<file path="src/rtl/reaction_game_ctrl_pkg.sv">
// ----------------------------------------------------------------------------
// reaction_game_ctrl_pkg
// Shared types and encodings for the reaction game sequencer:
//   state_t            - top-level game states
//   SEL_*              - select codes understood by the seven-segment driver
//   MODE_*             - difficulty encodings (2'b11 is never produced)
//   FAULT_TIMEOUT_VAL  - number shown after a reaction timeout
//   next_mode()        - menu cycling order easy -> regular -> hard -> easy
// ----------------------------------------------------------------------------
package reaction_game_ctrl_pkg;

    typedef enum logic [2:0] {
        MENU,
        ARM,
        RUN,
        RESULT,
        FAULT
    } state_t;

    localparam logic [1:0] SEL_MENU  = 2'd0;
    localparam logic [1:0] SEL_NUM   = 2'd1;
    localparam logic [1:0] SEL_BLINK = 2'd2;

    localparam logic [1:0] MODE_EASY = 2'b00;
    localparam logic [1:0] MODE_REG  = 2'b01;
    localparam logic [1:0] MODE_HARD = 2'b10;

    localparam logic [13:0] FAULT_TIMEOUT_VAL = 14'd9999;

    function automatic logic [1:0] next_mode(input logic [1:0] m);
        case (m)
            MODE_EASY: return MODE_REG;
            MODE_REG:  return MODE_HARD;
            default:   return MODE_EASY;
        endcase
    endfunction

endpackage

</file>
<file path="src/rtl/reaction_game_ctrl_lfsr.sv">
// ----------------------------------------------------------------------------
// game_lfsr8
// 8-bit Fibonacci LFSR, polynomial x^8 + x^6 + x^5 + x^4 + 1 (maximal length,
// 255 states). Free-running: advances on every clock edge out of reset.
//   clk  - tick clock
//   rst  - asynchronous, active-high; loads seed
//   seed - reset value, must be nonzero (all-zero is a lock-up state)
//   q    - current LFSR value
// ----------------------------------------------------------------------------
module game_lfsr8 (
    input  logic       clk,
    input  logic       rst,
    input  logic [7:0] seed,
    output logic [7:0] q
);

    always_ff @(posedge clk or posedge rst) begin
        if (rst) begin
            q <= seed;
        end else begin
            // taps 8,6,5,4 -> bits 7,5,4,3; shift toward the MSB
            q <= {q[6:0], q[7] ^ q[5] ^ q[4] ^ q[3]};
        end
    end

endmodule

</file>
<file path="src/rtl/reaction_game_ctrl.sv">
// ----------------------------------------------------------------------------
// reaction_game_ctrl
// Top-level sequencer for the reaction game, one tick = one clk_500Hz cycle.
// Flow: mode menu -> random arm delay -> GO (measure reaction) -> result or
// fault screen -> back to the menu on a start press.
//   clk_500Hz  - tick clock (2 ms)
//   rst        - asynchronous, active-high reset
//   btn_start  - debounced start button level
//   btn_react  - debounced reaction button level
//   btn_mode   - debounced mode button level
//   number     - value for the display driver, 0..9999
//   select     - display mode: 0 menu, 1 steady number, 2 blinking number
//   mode       - difficulty: 00 easy, 01 regular, 10 hard
//   led_go     - lit while waiting for the reaction press
// All outputs are registered and change on the edge that samples the press.
// ----------------------------------------------------------------------------
module reaction_game_ctrl
    import reaction_game_ctrl_pkg::*;
#(
    parameter int         DELAY_MIN_TICKS = 250,
    parameter int         LIMIT_EASY_MS   = 2000,
    parameter int         LIMIT_REG_MS    = 1000,
    parameter int         LIMIT_HARD_MS   = 500,
    parameter int         MS_PER_TICK     = 2,
    parameter logic [7:0] LFSR_SEED       = 8'h01
) (
    input  logic        clk_500Hz,
    input  logic        rst,
    input  logic        btn_start,
    input  logic        btn_react,
    input  logic        btn_mode,
    output logic [13:0] number,
    output logic [1:0]  select,
    output logic [1:0]  mode,
    output logic        led_go
);

    localparam logic [9:0]  DELAY_MIN = 10'(DELAY_MIN_TICKS);
    localparam logic [13:0] STEP      = 14'(MS_PER_TICK);
    localparam logic [13:0] LIM_EASY  = 14'(LIMIT_EASY_MS);
    localparam logic [13:0] LIM_REG   = 14'(LIMIT_REG_MS);
    localparam logic [13:0] LIM_HARD  = 14'(LIMIT_HARD_MS);

    // A limit above 9998 could never be told apart from the timeout code, and
    // one that is not a multiple of the step would be skipped over.
    if (LIMIT_EASY_MS > 9998 || LIMIT_REG_MS > 9998 || LIMIT_HARD_MS > 9998 ||
        MS_PER_TICK < 1 ||
        (LIMIT_EASY_MS % MS_PER_TICK) != 0 ||
        (LIMIT_REG_MS  % MS_PER_TICK) != 0 ||
        (LIMIT_HARD_MS % MS_PER_TICK) != 0) begin : g_bad_limits
        $error("reaction_game_ctrl: limits must be <= 9998 and multiples of MS_PER_TICK");
    end
    if (LFSR_SEED == 8'h00) begin : g_bad_seed
        $error("reaction_game_ctrl: LFSR_SEED must be nonzero");
    end

    state_t      state;
    logic [9:0]  delay_cnt;
    logic [13:0] elapsed;
    logic [13:0] elapsed_step;
    logic [14:0] elapsed_sum;
    logic [13:0] limit;
    logic [7:0]  lfsr;
    logic [2:0]  btns;
    logic [2:0]  btn_prev;
    logic [2:0]  press;
    logic        primed;
    logic        start_p;
    logic        react_p;
    logic        mode_p;

    game_lfsr8 u_lfsr (
        .clk  (clk_500Hz),
        .rst  (rst),
        .seed (LFSR_SEED),
        .q    (lfsr)
    );

    // Rising-edge detect. primed stays low for the first tick after reset so a
    // button already held while reset releases is absorbed into btn_prev
    // instead of firing; it has to be released and pressed again.
    assign btns    = {btn_start, btn_react, btn_mode};
    assign press   = btns & ~btn_prev & {3{primed}};
    assign start_p = press[2];
    assign react_p = press[1];
    assign mode_p  = press[0];

    // Elapsed time as it will be after this tick, saturating at 9999.
    assign elapsed_sum  = {1'b0, elapsed} + {1'b0, STEP};
    assign elapsed_step = (elapsed_sum > {1'b0, FAULT_TIMEOUT_VAL}) ?
                          FAULT_TIMEOUT_VAL : elapsed_sum[13:0];

    always_comb begin
        case (mode)
            MODE_REG:  limit = LIM_REG;
            MODE_HARD: limit = LIM_HARD;
            default:   limit = LIM_EASY;
        endcase
    end

    always_ff @(posedge clk_500Hz or posedge rst) begin
        if (rst) begin
            state     <= MENU;
            number    <= '0;
            select    <= SEL_MENU;
            mode      <= MODE_EASY;
            led_go    <= 1'b0;
            delay_cnt <= '0;
            elapsed   <= '0;
            btn_prev  <= '0;
            primed    <= 1'b0;
        end else begin
            btn_prev <= btns;
            primed   <= 1'b1;
            case (state)
                MENU: begin
                    if (start_p) begin
                        delay_cnt <= DELAY_MIN + {2'b00, lfsr};
                        number    <= '0;
                        select    <= SEL_NUM;
                        state     <= ARM;
                    end else if (mode_p) begin
                        mode <= next_mode(mode);
                    end
                end
                ARM: begin
                    // A react press while the LED is still dark is a false
                    // start, including on the tick the delay expires.
                    if (react_p) begin
                        number <= '0;
                        select <= SEL_BLINK;
                        state  <= FAULT;
                    end else if (delay_cnt == '0) begin
                        elapsed <= '0;
                        number  <= '0;
                        led_go  <= 1'b1;
                        state   <= RUN;
                    end else begin
                        delay_cnt <= delay_cnt - 10'd1;
                    end
                end
                RUN: begin
                    // The press is credited with this tick's time, so a press
                    // on the tick the limit is reached still scores the limit.
                    if (react_p) begin
                        number <= elapsed_step;
                        led_go <= 1'b0;
                        state  <= RESULT;
                    end else if (elapsed_step >= limit) begin
                        number <= FAULT_TIMEOUT_VAL;
                        select <= SEL_BLINK;
                        led_go <= 1'b0;
                        state  <= FAULT;
                    end else begin
                        elapsed <= elapsed_step;
                        number  <= elapsed_step;
                    end
                end
                RESULT, FAULT: begin
                    // react outranks start here, so a combined press is dropped
                    if (start_p && !react_p) begin
                        number <= '0;
                        select <= SEL_MENU;
                        state  <= MENU;
                    end
                end
                default: begin
                    number <= '0;
                    select <= SEL_MENU;
                    led_go <= 1'b0;
                    state  <= MENU;
                end
            endcase
        end
    end

endmodule

</file>
<file path="config.mk">
export PLATFORM = asap7
export DESIGN_NAME = reaction_game_ctrl
export DESIGN_NICKNAME = d
export VERILOG_FILES = /design/src/rtl/reaction_game_ctrl_pkg.sv /design/src/rtl/reaction_game_ctrl_lfsr.sv /design/src/rtl/reaction_game_ctrl.sv
export SDC_FILE = /design/constraint.sdc
export NUM_CORES = 1
export LEC_CHECK = 0
export ABC_AREA = 1
export BUFFER_PORTS_ARGS = -buffer_cell BUFx2_ASAP7_75t_R
export CAP_MARGIN = 20
export CORE_MARGIN = 1.2
export CORE_UTILIZATION = 60
export CORNER = TC
export CTS_CLUSTER_SIZE = 20
export DETAILED_ROUTE_END_ITERATION = 6
export MAX_ROUTING_LAYER = M5
export PLACE_DENSITY = 0.89
export SKIP_CTS_REPAIR_TIMING = 1
export SYNTH_ARGS = -nofsm -noshare
export SYNTH_HDL_FRONTEND = slang
export SYNTH_SLANG_ARGS = --single-unit
</file>
<file path="constraint.sdc">
# times in ps, capacitances in fF
create_clock -name clk_500Hz -period 1080 [get_ports clk_500Hz]
set_clock_uncertainty 10 [all_clocks]
set_input_delay 54 -clock clk_500Hz [delete_from_list [all_inputs] [get_ports clk_500Hz]]
set_output_delay 54 -clock clk_500Hz [all_outputs]
set_load 2 [all_outputs]
</file>
==> results.md, run 1 <==
- The cell count after synthesis is 397.
- For this run, design rule violations remaining after detail routing come to 0.
- Max-cap violations in this run came to 0.
- The share of the Yosys chip area taken by registers is 0.406.
- Of all nets on the critical path, the largest fanout is 25.
- The die width is 11.9 µm.
- The H-tree level count is 3.
- No sink is reached through more buffers than the 2 on the longest clock path.
- The share of final-layout standard cells stronger than drive strength 1 is 0.225.
- The detailed-route via count is 3,482.
- Setup repair after global routing left no endpoint under its margin.
- The relative max-transition margin is 0.434.
- The wire-length estimate of the detail-placed layout is 689 µm.
- The total clock sinks is 58.
- In the routed layout, each cell is associated on average with a via count of 6.20.
- The CTS clock-pin slew for the worst setup and hold paths is 32 ps.
- The final number of hold-violating endpoints is 0.
- The first detailed-routing pass took 4 iterations.
- The slew at the pin closest to its max-slew limit is 181 ps.
- The length of routed M3 wiring is 433 µm.
- Of the available clock period, the critical path in the final layout requires 0.507.
- For this run the aggregate overflow at the end of global routing stands at 0.
- The worst hold path was traced through 3 stages.
- The floorplan step defined a die boundary enclosing 142 µm².
- Dividing the detail-routed wire length by the instance count gives 1.56 µm.
- Once routing completed, OpenROAD measured the worst setup slack at 532 ps.
- The remaining antenna violation count is 0.
- STA classifies the critical path startpoint as a flop.
- The total M4 wirelength after detailed routing is 101 µm.
- The count of boundary I/O pins is 24.
- In this run the vertical extent of the chip is 11.9 µm.
- The number of fill cells is 421.
- For this configuration, the core starts out at a cell density of 0.624.
- The kind of path behind the tightest hold check is primary input to flop.
- The maximum achievable frequency is 1830 MHz.
- The flip-flop and latch count after synthesis is 58.
- The synthesis-to-layout area growth is 13.8%.
- For the worst setup path, the data arrival time is 580 ps.
- The area share of the largest cell type after synthesis is 0.406.
- Data on the critical path is required at its endpoint by 1112 ps.
- The repair_antennas step left the layout with diodes totalling 0.
- In this run the standard cell core region covers 86.8 µm².
- The cell chosen for the clock root is BUFx2.
- The post-synthesis cell area is 54.2 µm².
- The run finished with clean final reports.
- The final count of negative-setup-slack endpoints is 0.
- Of all cell types, the one taking the most synthesized area is DFFASRHQNx1.
- The TritonCTS clock tree is done.
- The element type at the critical path end is a flop.
- For this run, the number of Yosys warnings is 1.
- Counting tap cells, the placed design contains a total of 540 instances.
- The shortest clock period the worst path allows after layout is 548 ps.
- Hold timing on the final database bottoms out at a slack of 12.6 ps.
- The number of core rows is 34.
- The later pin in the worst-skew pair is clocked with a latency of 63 ps.
- The mean area per synthesized cell is 0.136 µm².
- For this run, the total global-route usage over all layers was measured as 0.109.
- The maximum number of pins on one net before global-route repair is 59.
- The via count of the first global-routing pass is 3,427.
- The global-route wire length before repair is 1540 µm.
- The number of distinct library cells after synthesis is 30.
- The quantity of I/O buffers inserted on ports is 23.
- The number of cells on the worst reg-to-reg path is 15.
- The worst-case IR drop observed on VDD is 1.55 mV.
- Routability-driven placement finished with a final weighted congestion of 0.683.
- The setup slack at placement is 542 ps.
- The M2 wire length is 325 µm.
- For this block, the routed nets add up to 874 µm of wire.
- Sorting the synthesized cells by area gives the leading types as DFFASRHQNx1, OAI21x1, NOR2x1, INVx1, NAND2x1.
- The kind of critical path is flop to flop.
- After routing, the total negative slack on setup checks comes to 0 ps.
- The final net count is 494.
- For this design the ratio of total power to cell area is 3850 nW/µm².
- The max-slew violation count is 0.
- Summed over all cells, the static leakage comes to 44.5 nW.
- The post-route non-filler standard cell count is 562.
- In this run, the number of DRC markers left after iteration 0 of detailed routing was 100.
- The total clock buffers created by CTS is 9.
[stage by stage]
stage / utilization / total power [mW] / instance area, µm²
finish: 0.710 / 0.237 / 61.6
global route: 0.710 / 0.247 / 61.6
CTS: 0.705 / 0.237 / 61.2
detailed placement: 0.686 / 0.192 / 59.5
global placement: 0.686 / 0.189 / 59.5
floorplan: - / 0.182 / 56.7
[synth_stat cells]
master,count
DFFASRHQNx1,58
NOR3x1,6
INVx1,70
OAI22x1,1
NOR2x1,39
AO22x1,7
AND2x2,14
OA211x2,1
AOI21x1,19
INVx2,4
OR3x1,4
NAND3x2,1
NAND3x1,5
TIEHIx1,1
NOR2x2,10
OAI21x1,34
AND3x1,23
BUFx12f,1
BUFx6f,3
AOI22x1,2
XNOR2x2,2
NAND2x1,27
XOR2x1,2
AO21x1,26
OA21x2,9
XOR2x2,12
OR4x1,2
INVx3,2
NAND2x2,8
BUFx2,4
[kinds of logic (layout without fill, tap and decap cells)]
group / count (synthesis) / count (layout) / share of synthesized area
AND/OR/NAND/NOR: 139 / 139 / 0.263
AO/OA/AOI/OAI: 99 / 99 / 0.200
buffers and inverters: 84 / 123 / 0.0819
flip-flops: 58 / 58 / 0.406
other: 1 / 59 / 0.000808
XOR/XNOR: 16 / 16 / 0.0479
[final timing paths]
kind	start	endpoint	slack, ps
worst max-delay path	elapsed[1]	elapsed[6]	532
worst min-delay path	btn_mode	btn_prev[0]	13
worst max register to register	elapsed[1]	elapsed[6]	532
worst min register to register	u_lfsr.q[0]	u_lfsr.q[1]	44
max in group asynchronous	rst	u_lfsr.q[0]	956
min in group asynchronous	rst	btn_prev[2]	24
[routing by layer]
metal,vias up,share of wire,GRT usage
M1,1382,-,-
M2,1898,0.37,0.191
M3,186,0.50,0.169
M4,16,0.12,0.0271
M5,0,0.015,0.0205
M6,0,0,-
M7,-,0,-
[power by group]
group / internal, mW / switching [mW]
logic: 0.0428 / 0.0725
registers: 0.0618 / 0.0134
clock network: 0.0211 / 0.0253
total: 0.126 / 0.111
[cells in the final DEF (no fill, tap or decap), types with 3 or more instances in the layout]
| cell type | n |
|---|---|
| AO22x1 | 7 |
| DFFASRHQNx1 | 58 |
| NOR2x1 | 39 |
| NAND2x1 | 27 |
| INVx4 | 3 |
| INVx1 | 69 |
| AND3x1 | 23 |
| OAI21x1 | 34 |
| OR3x1 | 4 |
| OA21x2 | 9 |
| NOR3x1 | 6 |
| XOR2x2 | 12 |
| NOR2x2 | 10 |
| NAND2x2 | 8 |
| TIEHIx1 | 59 |
| AOI21x1 | 19 |
| NAND3x1 | 5 |
| AND2x2 | 14 |
| AO21x1 | 26 |
| INVx2 | 5 |
| BUFx2 | 38 |
[layout make-up]
type	instances	area [µm²]	share of cell area
tie	59	2.58	0.0419
clock inverter	4	0.379	0.00615
clock buffer	12	1.24	0.0201
multi-input combinational	254	27.7	0.449
inverter	76	3.46	0.0561
tap	68	1.98	0.0322
timing repair buffer	31	2.29	0.0372
sequential	58	22.0	0.357
[worst max-delay path, stage by stage (launching register included)]
cell	delay (ps)
DFFASRHQNx1	83
NOR2x2	34
NAND2x2	30
NOR2x2	21
NAND2x1	25
XOR2x2	34
NAND2x1	15
NOR2x1	13
OAI21x1	52
NAND3x1	28
NAND2x1	20
OAI21x1	28
AOI21x1	18
BUFx3	60
NAND2x1	24
OAI21x1	12
[registers in the layout, summed over array words and instances (netlist names)]
| name | count |
|---|---|
| elapsed | 14 |
| number | 14 |
| delay_cnt | 10 |
| u_lfsr.q | 8 |
| btn_prev | 3 |
| state | 3 |
| mode | 2 |
| select | 2 |
| led_go | 1 |
| primed | 1 |
(Power assumes the default switching activity.)
==> run 2: changes to the inputs <==
Settings changed: CORE_UTILIZATION 60 to 55, PLACE_DENSITY 0.89 to 0.86.
Clock period 1080 ps to 470 ps, I/O delays scaled along.
==> results.md, run 2 (synthesis results as in run 1) <==
- The area of the core was 95.5 µm² (+10%).
- Following the worst setup path forward leads to its endpoint at number[0].
- The effective utilization at floorplan is 0.567 (-0.0574).
- The maximum achievable frequency is 2200 MHz (+21%).
- The CTS clock-pin slew for the worst setup and hold paths is 32 ps (about the same).
- The total inserted antenna cells was 0 (unchanged).
- The total DRC errors in the routed layout came to 0 (unchanged).
- The share of final-layout standard cells stronger than drive strength 1 is 0.272 (+0.0472).
- The final total power is 0.557 mW (+140%).
- The H-tree level count was 3 (unchanged).
- The M3 capacity usage during global routing is 0.165 (-0.00412).
- The library cell used most frequently in the layout, excluding fill and tap cells, is INVx1.
- The category of cells accounting for the largest share of critical-path delay is simple AND/OR/NAND/NOR gates.
- The global placer's final weighted congestion came to 0.652 (-4.5%).
- The portion of total power attributed to the clock network is 0.183 (-0.013).
- The aggregate routed wire length is 937 µm (+7.2%).
- The average detailed-routed wire length per instance was 1.57 µm (+0.75%).
- The final count of negative-setup-slack endpoints is 0 (unchanged).
- The M2 usage in global routing is 0.170 (-0.0215).
- The vertical extent of the die is 12.3 µm (+3.5%).
- In this run the critical register-to-register path is captured at number[0].
- The global-route wire length before repair is 1520 µm (-0.98%).
- The max-slew violation count is 0 (unchanged).
- The proportion of power drawn by flip-flops and latches is 0.307 (-0.010).
- The critical path depth in cells is 16 (+1).
- The via count of the first global-routing pass is 3,442 (+0.44%).
- The M4 demand-to-capacity share in global routing is 0.0153 (-0.0118).
- The final global-route overflow total is 0 (unchanged).
- Relative to the synthesized area, the layout overhead comes to 19.0%.
- The worst setup path startpoint is elapsed[4].
- The startpoint type of the worst setup path is a flop.
- The slew at the pin closest to its max-slew limit is 161 ps (-19.8 ps).
- The final net count came to 527 (+6.7%).
- The share of the clock period used by the worst path is 0.966 (+0.459).
- The total leakage power is 49.8 nW (+12%).
- The top fanout value on the critical path is 5 (-80%).
- The share of total power consumed by net switching was 0.462 (-0.00725).
- Walking the worst path, the cells encountered are NOR2x2 -> NAND3x2 -> BUFx3 -> XOR2x2 -> NOR2x1 -> NAND2x1 -> NAND2x1 -> AOI21x1 -> NOR2x2 -> OAI21x1 -> INVx3 -> OAI21x1 -> BUFx3 -> NAND2x1 -> AND2x2 -> OAI21x1.
- The die area is 152 µm² (+7.2%).
- The quantity of I/O buffers inserted on ports is 23 (unchanged).
- The number of placed cells counting well taps is 559 (+3.5%).
- The detailed-route via count is 3,662 (+5.2%).
- The maximum buffer depth of the clock tree is 2 (unchanged).
- The total power per unit cell area came to 8640 nW/µm² (+120%).
- The register-to-register setup slack came to 16 ps (-516 ps).
- The kind of critical path is flop to flop.
- The remaining antenna violation count is 0 (unchanged).
- The number of search-and-repair iterations in the first detailed-routing pass was 4 (unchanged).
- The relative max-transition margin is 0.496 (+0.0618).
- The slowest stage cell on the critical path is DFFASRHQNx1.
- The total clock sinks is 58 (unchanged).
- The max-capacitance violation count is 0 (unchanged).
- The detailed-placement wirelength estimate is 713 µm (+3.5%).
- The shortest clock period the worst path allows after layout came to 454 ps (-93.8 ps).
- After global routing, the most crowded layer is M2.
- The total routing resource utilization after global routing is 0.100 (-0.00868).
- The end-of-flow core utilization is 0.675 (-0.0355).
- The total clock buffers created by CTS is 9 (unchanged).
- STA classifies the critical path endpoint as a flop.
- Leaving out fill and tap cells, the most frequent cells in the layout are INVx1, TIEHIx1, DFFASRHQNx1.
- The die width is 12.3 µm (+3.5%).
- The worst vdd rail ir drop was 3.86 mV (+150%).
- The count of boundary I/O pins is 24 (unchanged).
- The detailed router's first-iteration violation count is 88 (-12%).
- The net switching power of the design is 0.257 mW (+130%).
- The number of cells traversed by the worst register-to-register path is 16 (+1).
- The post-route non-filler standard cell count is 598 (+6.4%).
- The worst path buffer plus inverter count was 3 (+2).
- The flow ran to the end, and the final reports show no timing, DRC or antenna violations.
- The delay of the slowest critical-path stage is 78 ps (-5 ps).
- The worst endpoint required time was 502 ps (-610 ps).
- The final hold slack is 16.9 ps (+4.38 ps).
- The kind of path behind the tightest hold check is primary input to asynchronous set/reset pin.
- The maximum number of pins on one net before global-route repair is 37 (-37%).
- The largest registers in the layout are elapsed (14), number (14), delay_cnt (10).
- The final number of hold-violating endpoints came to 0 (unchanged).
- The number of fill cells was 445 (+5.7%).
- The TritonCTS clock tree is done.
- The relative contribution of combinational cells to total power came to 0.510 (+0.023).
- The signal arrival time at the worst endpoint was 486 ps (-94 ps).
- The startpoint identified for the worst register-to-register timing path is elapsed[4].
- The number of core rows was 36 (+5.9%).
- The source-to-sink clock delay at the later pin of the worst-skew pair was 63 ps (about the same).
- The internal power is 0.300 mW (+140%).
- In this run the clock root is driven by a BUFx2.
- The ratio of routed vias to standard cells was 6.12 (-1.2%).
- The final setup TNS came to 0 ps (unchanged).
## run 2: per-stage QoR
stage / setup WS [ps] / cell area, µm²
final: 16.0 / 64.4
after global routing: -0.733 / 64.4
after CTS: 1.65 / 62.5
after detailed placement: 3.79 / 61.0
after global placement: 13.9 / 61.0
after floorplan: -16.4 / 56.7
## run 2: power by group through the flow
stage          registers (mW)  clock network, mW  logic [mW]
5_1_grt                 0.173              0.108       0.299
4_1_cts                 0.171              0.103       0.282
6_report                0.171              0.102       0.284
2_1_floorplan           0.173                  0       0.245
3_5_place_dp            0.175                  0       0.281
3_3_place_gp            0.174                  0       0.277
## run 2: worst min-delay path, stage by stage
cell and delay (ps):
BUFx2 15, BUFx2 17, BUFx2 18, INVx2 57
## run 2: area by class of cell
cell class / count / area (µm²) / share of cell area
clock buffer: 12 / 1.24 / 0.0192
clock inverter: 3 / 0.248 / 0.00385
inverter: 76 / 3.46 / 0.0536
multi-input combinational: 254 / 27.7 / 0.430
sequential: 58 / 22.0 / 0.341
tap: 72 / 2.10 / 0.0326
tie: 59 / 2.58 / 0.0400
timing repair buffer: 64 / 5.15 / 0.0799
## run 2: worst min path at each step
stage	from	endpoint	slack (ps)	cells past startpoint
global route	btn_mode	btn_prev[0]	14	5
floorplan	btn_mode	btn_prev[0]	3	0
finish	rst	number[3]	17	4
CTS	btn_react	btn_prev[1]	-53	1
detailed placement	btn_start	btn_prev[2]	21	1
global placement	btn_react	btn_prev[1]	20	1
## run 2: routing by layer
metal / vias to the layer above / wire length, µm / part of all wire
M3: 174 / 504 / 0.54
M1: 1448 / - / -
M2: 2016 / 335 / 0.36
M7: - / 0 / 0
M6: 0 / 0 / 0
M4: 24 / 75 / 0.080
M5: 0 / 23 / 0.025
==> run 3: changes to the inputs <==
Settings changed: CORE_MARGIN 1.2 to unset, CORE_UTILIZATION 55 to unset, PLACE_DENSITY 0.86 to unset, SYNTH_HIERARCHICAL set to 1, SYNTH_MINIMUM_KEEP_SIZE set to 0.
==> results.md, run 3 <==
- The synthesized netlist was found by Yosys to have 406 cells.
- The number of distinct library cells after synthesis is 35 (+17%).
- The run stopped with a tool error.
- The area share of the largest cell type after synthesis is 0.362 (-0.0444).
- The last flow stage reached is synthesis.
- The most common flop cell mapped by yosys is DFFASRHQNx1.
- By area the synthesized netlist is led by DFFASRHQNx1, OAI21x1, INVx1, NOR2x1, NAND2x1.
- The commonest cells after synthesis are INVx1, DFFASRHQNx1, OAI21x1.
- The yosys synthesis warning count came to 0 (-1).
- The portion of the post-synthesis area used by sequential elements came to 0.362 (-0.0444).
- The fraction of registers with async set or reset after synthesis is 1.00 (unchanged).
- The flip-flop and latch count after synthesis was 50 (-14%).
- By instance count, the leading cell after synthesis is INVx1.
- The chip area estimate from yosys synthesis is 52.4 µm².
- The first error in the log reads "ERROR: Found 8 problems in 'check -assert'".
- The cell taking the most area after synthesis is DFFASRHQNx1.
-- run 3: cell count changes after synthesis, sizes merged, moves of 3 or more --
cell	change
NOR2	-9
DFFASRHQN	-8
AOI22	+6
AND3	-3
OAI21	+13
BUF	+3
OAI22	+4
NOR3	-4
AND2	+10
AO22	-4
-- run 3: cell families after synthesis --
family | count (synthesis) | share of synthesized area
XOR/XNOR | 17 | 0.0523
buffers and inverters | 89 | 0.0865
AO/OA/AOI/OAI | 115 | 0.250
flip-flops | 50 | 0.362
other | 2 | 0.00167
AND/OR/NAND/NOR | 133 | 0.248
